`config.mk`:
```
export PLATFORM = ihp-sg13g2
export DESIGN_NAME = cdb_arbiter
export DESIGN_NICKNAME = d
export VERILOG_FILES = /design/src/rtl/cdb_arbiter.sv
export SDC_FILE = /design/constraint.sdc
export NUM_CORES = 1
export LEC_CHECK = 0
export BUFFER_PORTS_ARGS = -buffer_cell sg13g2_buf_2
export CAP_MARGIN = 20
export CORE_MARGIN = 17
export CORE_UTILIZATION = 30
export CTS_BUF_LIST = sg13g2_buf_4 sg13g2_buf_8 sg13g2_buf_16
export DETAILED_ROUTE_END_ITERATION = 6
export PLACE_DENSITY = 0.65
export SYNTH_ARGS = -nofsm -noshare
export SYNTH_HDL_FRONTEND = slang
export SYNTH_SLANG_ARGS = --single-unit
```
`constraint.sdc`:
```
create_clock -name clk -period 4.25 [get_ports clk]
set_input_delay 0.6375 -clock clk [delete_from_list [all_inputs] [get_ports clk]]
set_output_delay 0.6375 -clock clk [all_outputs]
set_load 0.05 [all_outputs]
```
`src/rtl/cdb_arbiter.sv`:
```
// cdb_arbiter: rotating-priority arbiter for the common data bus; grants one
// eligible station per cycle and drives the registered broadcast it snoops from.
module cdb_arbiter #(
    parameter int NSRC = 4,
    parameter int DW   = 32,
    parameter int LW   = 5
) (
    input  logic               clk,
    input  logic               nRST,
    input  logic [NSRC-1:0]    Breq,
    input  logic [NSRC*LW-1:0] ReqLabel,
    input  logic [NSRC*DW-1:0] ReqData,
    input  logic               Stall,
    output logic [NSRC-1:0]    BreqAC,
    output logic               BCEN,
    output logic [LW-1:0]      BClabel,
    output logic [DW-1:0]      BCdata,
    output logic [15:0]        BCcount
);
    localparam int PW = (NSRC > 1) ? $clog2(NSRC) : 1;

    logic [PW-1:0]   ptr, g, idx;
    logic [NSRC-1:0] elig;
    logic            found, grant;

    // Scan from lowest to highest priority so the last hit is the first in search order.
    always_comb begin
        elig  = '0;
        found = 1'b0;
        g     = ptr;
        idx   = ptr;
        for (int i = 0; i < NSRC; i++)
            elig[i] = Breq[i] && (ReqLabel[i*LW +: LW] != '0);
        for (int k = NSRC - 1; k >= 0; k--) begin
            idx = PW'((int'(ptr) + k) % NSRC);
            if (elig[idx]) begin
                found = 1'b1;
                g     = idx;
            end
        end
    end

    assign grant  = found && !Stall && nRST;
    assign BreqAC = grant ? ({{(NSRC-1){1'b0}}, 1'b1} << g) : '0;

    always_ff @(posedge clk or negedge nRST) begin
        if (!nRST) begin
            ptr     <= '0;
            BCEN    <= 1'b0;
            BClabel <= '0;
            BCdata  <= '0;
            BCcount <= '0;
        end else begin
            BCEN    <= grant;
            BClabel <= grant ? ReqLabel[int'(g)*LW +: LW] : '0;
            BCdata  <= grant ? ReqData[int'(g)*DW +: DW] : '0;
            if (grant) begin
                ptr     <= PW'((int'(g) + 1) % NSRC);
                BCcount <= BCcount + 16'd1;
            end
        end
    end
endmodule
```
### Word-level counts from Yosys, hierarchy flattened

Cells that the tools add are included.

* register bits after elaboration: 56
* input bits: 155

* multiply operators: 1
* $lt $le $gt $ge: 4
* shift operators: 3
* muxes and demuxes: 19
* reduce and logical (&&, ||, !) cells: 11
* add/subtract/negate cells: 5

Operators by type and width (count)
* $shiftx 128x8->32: 1
* $mux 32: 1
* $reduce_bool 5->1: 4
* $shiftx 20x6->5: 1
* $add 16x1->16 const B: 1
* $lt 2x3->1 const B: 4
* $bmux 1 s2: 4
* $mux 1: 8
* $mux 2: 4
* $logic_and 1x1->1: 6
* $mul 2x3->5 const B: 1
* $mux 5: 1
* $add 2x1->2 const B: 2
* $add 2x2->2 const B: 2
* $mux 4: 1
* $shl 1x2->4 const A: 1
* $logic_not 1->1: 1

### Logic depth before layout (Yosys ltp)

Gate-level depths: netlist (run 1).

* depth in word-level cells: 11
* mapped depth: 10
* mapped depth without buffers: 7

### Worst setup path before layout (run 1)

No wires, ideal clock.

* path type: in2out
* start: input port ReqLabel[13]
* end: output port BreqAC[3]
* slack: 1.778 ns
* arrival: 1.834 ns
* cell stages on the path: 9
* cell sequence: or4_1 > o21ai_1 > a22oi_1 > o21ai_1 > and3_1 > buf_8 > buf_16 > buf_16 > and2_1

* longest elaborated chain between the ends: 11

RTL lines
* start: declaration: line 11 `input logic [NSRC*LW-1:0] ReqLabel,`
* $reduce_bool 5->1 (*): line 33 `elig[i] = Breq[i] && (ReqLabel[i*LW +: LW] != '0);`
* $logic_and 1x1->1 (*): line 33
* $bmux 1 s2: line 36 `if (elig[idx]) begin`
* $mux 1 (not written as such): line 36
* $mux 1 (4 in a row): line 36
* $logic_and 1x1->1 (2 in a row): line 43 `assign grant = found && !Stall && nRST;`
* $mux 4 (*): line 44 `assign BreqAC = grant ? ({{(NSRC-1){1'b0}}, 1'b1} << g) : '0;`
* end: declaration: line 14 `output logic [NSRC-1:0] BreqAC,`

Every way passes the cells marked *; elsewhere a longest branch is shown, timed or not. The select of a mux whose other input is x is not followed.

### Worst setup path after layout (run 1)

* start: input port ReqLabel[13]
* end: output port BreqAC[1]

The elaborated chain is that of the path after synthesis.

==> out/results.txt, run 1 <==
Placer Congestion = 0.592
Final WL = 17800 um
Clk_skew = 0.00345 ns
Simple-gate share of the synthesized area = 36.7%
# fillers = 1245
Startpoint Class = input port
Cells along the critical path = buf_2, or4_1, o21ai_1, a22oi_1, o21ai_1, and3_1, buf_1, and2_1, buf_2
Largest family of logic cells by synthesized area = simple AND/OR/NAND/NOR gates
Max_cap viols = 0
Slew Viols, Final = 0
Post-cts sizing count = 0
Synth Register Bits = 56
Fmax achieved = 0.363 GHz
Max-fanout violation count = 0
Fraction of layout cells with a size suffix above 1 = 37.0%
Post-CTS setup buffers = 0
Final Hold Viols = 0
Metal2 wire length = 9300 um
CTS max path bufs = 2
Ys Warns = 1
Mapped Cells = 361
Outcome = finished, final reports clean
Final setup viols = 0
Critical path's largest stage delay = 0.28 ns
Max VDD drop = 0.00379 V
Slowest-stage cell, CP = o21ai_1
Total gr overflow = 0
Hold_ws = 0.286 ns
Unrepaired setup endpoints after global routing = false
Worst skew pair latency = 0.17 ns
Worst Hold Class = reg2reg
Avg Inst Size Synth = 16.6 um2
Initial DRC Count = 258
Ports = 213
Pwr per Cell Area = 214 nW/um2
Gr usage total = 7.57%
Post-route ant nets = 0
Vias per Instance = 6.03
CTS root buffer = buf_8
Area Overhead vs Synth = 31.1%
Hpwl dp = 15100 um
Via count = 3607
Nets@finish = 755
Die area = 30800 um2
Clock H-tree levels = 3
Post-CTS Hold Fix Bufs = 0
Clock-pin slew on the worst setup and hold paths = 0.03 ns
Post-synthesis sequential area ratio = 45.7%
Wire per inst = 29.8 um
Inserted Clock Buffers = 9
Die height = 175 um
Tcrit/Tclk final = 64.9%
Setup TNS = 0 ns
Post-synthesis xor/xnor area fraction = 3.87%
Port bufs = 212
Chip Width = 175 um
1st-pass router iterations = 6
Tapcell count = 0
Cell Area, Synth = 6000 um2
Tmin final = 2.76 ns
First-pass GRT wire length = 26600 um
Synth cell types = 26
Post-Syn Nets = 516
Mux contribution to synthesized area = 0%
Core area = 19200 um2
N_diodes = 0
Crit path arrival time = 2.12 ns
Slew HR = 87.4%
CP Capture Type = primary output
WP data required = 3.61 ns
CTS tree = done
Measured slew at the worst slew-check pin = 0.315 ns
Wire length on Metal4 = 681 um
Clock sink total = 56
Metal3 WL = 7830 um
Largest net degree at the start of global routing = 9
Initial antenna violation count = 0
Vias in the first global route = 3730
Worst-path maximum fanout = 6
Residual DRC = 0
Leakage Power = 745 nW
Starting Density = 31.3%
Crit Path Category = in2out
Core Rows = 36
Compound-Gate Fraction of Synth Area = 2.29%
[cell usage after synthesis (all sizes together)]
cell    count  share of area, %
nand3     154                23
dfrbpq     56                46
nand4      41               7.4
buf        37                11
xnor2      10               2.4
and2        9               1.4
nand2       9               1.1
inv         6              0.54
nor2        6              0.73
xor2        6               1.5
a21o        4              0.85
o21ai       4              0.60
a22oi       3              0.54
and4        3              0.73
a21oi       2              0.30
and3        2              0.42
nor2b       2              0.30
nor4        2              0.36
or4         2              0.48
nand2b      1              0.15
or2         1              0.15
or3         1              0.21
[area by class of cell]
| cell class | count | area [um2] | area share, % |
|---|---|---|---|
| multi-input cells | 262 | 2570 | 32.7 |
| inverters | 6 | 32.7 | 0.415 |
| flip-flops and latches | 56 | 2740 | 34.9 |
| repair buffers | 265 | 2310 | 29.3 |
| clock buffers | 9 | 212 | 2.70 |
[per-layer routing]
| layer | vias up | GRT usage, % | part of all wire (%) |
|---|---|---|---|
| Metal1 | 1846 | - | - |
| Metal3 | 117 | 12.0 | 44 |
| Metal5 | - | 0 | 0 |
| Metal4 | 0 | 0.249 | 3.8 |
| Metal2 | 1644 | 18.8 | 52 |
[layout by cell type (no fill, tap or decap), drive strengths merged, types with 4 or more instances in the layout]
cell	synthesis	routed
buf	37	274
nand3	154	154
dfrbpq	56	56
nand4	41	41
xnor2	10	10
and2	9	9
nand2	9	9
inv	6	6
nor2	6	6
xor2	6	6
a21o	4	4
o21ai	4	4
[path summary, 6_finish.rpt]
check	start	end	slack [ns]	cells past startpoint
worst min register to register	BCcount[15]	BCcount[15]	0.29	1
max in group asynchronous	nRST	BCdata[18]	2.66	5
worst max register to register	ptr[1]	BCdata[27]	2.65	10
worst min-delay path	BCcount[15]	BCcount[15]	0.29	1
worst max-delay path	ReqLabel[13]	BreqAC[1]	1.49	9
min in group asynchronous	nRST	BCcount[9]	0.86	2
[critical path: cells and delay by family]
family,cells,cell delay (ns)
compound gates,3,0.56
buf+inv,3,0.36
simple gates,3,0.56
[flip-flops by register name (all words and copies together) (netlist names)]
signal   flops
BCcount     16
BCdata      32
BClabel      5
ptr          2
BCEN         1
[cells by family after synthesis]
group	count (synthesis)
compound gates	13
xor+xnor	16
buf+inv	43
flops	56
simple gates	233
[through the flow]
stage / power (W) / worst slack [ns] / utilization (%) / instance area, um2 / std cells
finish: 0.00168 / 1.49 / 41.0 / 7870 / 598
global route: 0.00176 / 1.36 / 41.0 / 7870 / 598
CTS: 0.00169 / 1.49 / 41.0 / 7870 / 598
detailed placement: 0.00141 / 1.50 / 39.9 / 7660 / 589
global placement: 0.00139 / 1.63 / 39.9 / 7660 / 589
floorplan: 0.00132 / 1.78 / - / 6000 / 361
[power by group]
group | total [W] | switching, W | internal [W]
combinational | 0.000524 | 0.000362 | 0.000162
sequential | 0.000876 | 0.0000332 | 0.000843
clock | 0.000283 | 0.000126 | 0.000156
No activity file was read; power rests on OpenSTA's default activity.
==> run 2: changes to the inputs <==
- PLACE_DENSITY: 0.65 -> 0.67
- clock period: 4.25 -> 2.3 ns (I/O delays scaled with it)
==> out/results.txt, run 2 (synthesized netlist as in run 1, its figures left out) <==
Crit Path Category = in2out
Startpoint Class = input port
Final Hold Viols = 0
Residual DRC = 0
Unrepaired setup endpoints after global routing = false
Largest net degree at the start of global routing = 9
Metal3 WL = 8160 um
Measured slew at the worst slew-check pin = 0.284 ns
Die area = 30800 um2
Starting Density = 31.3%
Die height = 175 um
Tmin final = 2.02 ns
Max-fanout violation count = 0
Max_cap viols = 0
Nets@finish = 762
Wire length on Metal4 = 618 um
Tapcell count = 0
Slowest-stage cell, CP = and3_1
Slew HR = 88.7%
Critical path's largest stage delay = 0.25 ns
Vias per Instance = 5.91
Leakage Power = 740 nW
Port bufs = 212
Cells along the critical path = buf_2, or4_1, o21ai_1, a22oi_1, o21ai_1, and3_1, and2_1, buf_2
Clk_skew = 0.00316 ns
CP delay by family, top = simple AND/OR/NAND/NOR gates
Post-CTS setup buffers = 0
Post-route ant nets = 0
N_diodes = 0
Final setup viols = 0
Largest regs = BCdata x32, BCcount x16, BClabel x5
Vias in the first global route = 3672
Placer Congestion = 0.589
CTS tree = done
CP Capture Type = primary output
CTS root buffer = buf_8
Worst skew pair latency = 0.18 ns
Post-cts sizing count = 0
CTS max path bufs = 2
# fillers = 1250
Post-CTS Hold Fix Bufs = 0
Tcrit/Tclk final = 87.9%
Initial DRC Count = 192
Hpwl dp = 15000 um
Ports = 213
Metal2 wire length = 8830 um
Reg with most FFs = BCdata
Gr usage total = 7.55%
Core area = 19200 um2
Setup TNS = 0 ns
First-pass GRT wire length = 26300 um
Inserted Clock Buffers = 9
Largest register FFs = 32
Register Area = 2740 um2
Multi-input combinational cell area = 2570 um2
Worst Hold Class = reg2reg
Outcome = finished, final reports clean
Commonest non-fill, non-tap cells in the layout = buf_2, nand3_1, dfrbpq_1, buf_1, nand4_1
Clock sink total = 56
Slew Viols, Final = 0
Fmax achieved = 0.495 GHz
Fraction of layout cells with a size suffix above 1 = 37.2%
Crit path arrival time = 1.68 ns
Chip Width = 175 um
Via count = 3577
Area Overhead vs Synth = 32.0%
Wire per inst = 29.1 um
Buf/Inv on CP = 2
Leading cell type in the layout, fill and taps excluded = buf_2
Hold_ws = 0.282 ns
Max VDD drop = 0.00311 V
Final WL = 17600 um
Core Rows = 36
WP data required = 1.96 ns
Initial antenna violation count = 0
Total gr overflow = 0
Pwr per Cell Area = 394 nW/um2
Clock H-tree levels = 3
1st-pass router iterations = 5
Clock-pin slew on the worst setup and hold paths = 0.03 ns
Worst-path maximum fanout = 7
[run 2: cell count changes in the layout (fill, tap and decap cells not counted), sizes merged]
| cell | delta |
|---|---|
| buf | +7 |
[run 2: metrics by stage]
step	total power (W)	area, um2	cells	util [%]	setup WS, ns
3_5_place_dp	0.00262	7710	596	40.2	0.213
4_1_cts	0.00314	7930	605	41.3	0.275
2_1_floorplan	0.00245	6000	361	-	0.413
5_1_grt	0.00327	7930	605	41.3	0.154
6_report	0.00312	7930	605	41.3	0.279
3_3_place_gp	0.00260	7710	596	40.2	0.284
[run 2: worst reg2reg max path, stage by stage, from the launching register on]
cell	delay [ns]
dfrbpq_1	0.21
a21o_1	0.13
a22oi_1	0.11
a21o_1	0.19
buf_1	0.16
buf_2	0.15
buf_1	0.18
nand3_1	0.11
nand4_1	0.06
[run 2: area by class of cell]
type	count	area share, %
clock buffer	9	2.68
inverter	6	0.412
multi-input combinational	262	32.5
timing repair buffer	272	29.8
sequential	56	34.6
[run 2: metal layers]
layer / share of wire, % / track usage, % / up-vias
Metal5: 0 / 0 / -
Metal4: 3.5 / 0.146 / 0
Metal3: 46 / 12.5 / 128
Metal2: 50 / 18.2 / 1591
Metal1: - / - / 1858
[run 2: worst paths after layout]
path	endpoint	depth (start not counted)	slack (ns)	startpoint
worst min-delay path	BCcount[15]	1	0.28	BCcount[15]
worst min register to register	BCcount[15]	1	0.28	BCcount[15]
min in group asynchronous	BClabel[1]	1	0.39	nRST
worst max-delay path	BreqAC[1]	8	0.28	ReqLabel[13]
worst max register to register	BCdata[14]	8	0.86	ptr[1]
max in group asynchronous	BCdata[16]	4	1.12	nRST
[run 2: power by group]
group,internal [W],switching (W)
sequential,0.00156,0.0000656
combinational,0.000307,0.000679
clock,0.000288,0.000225
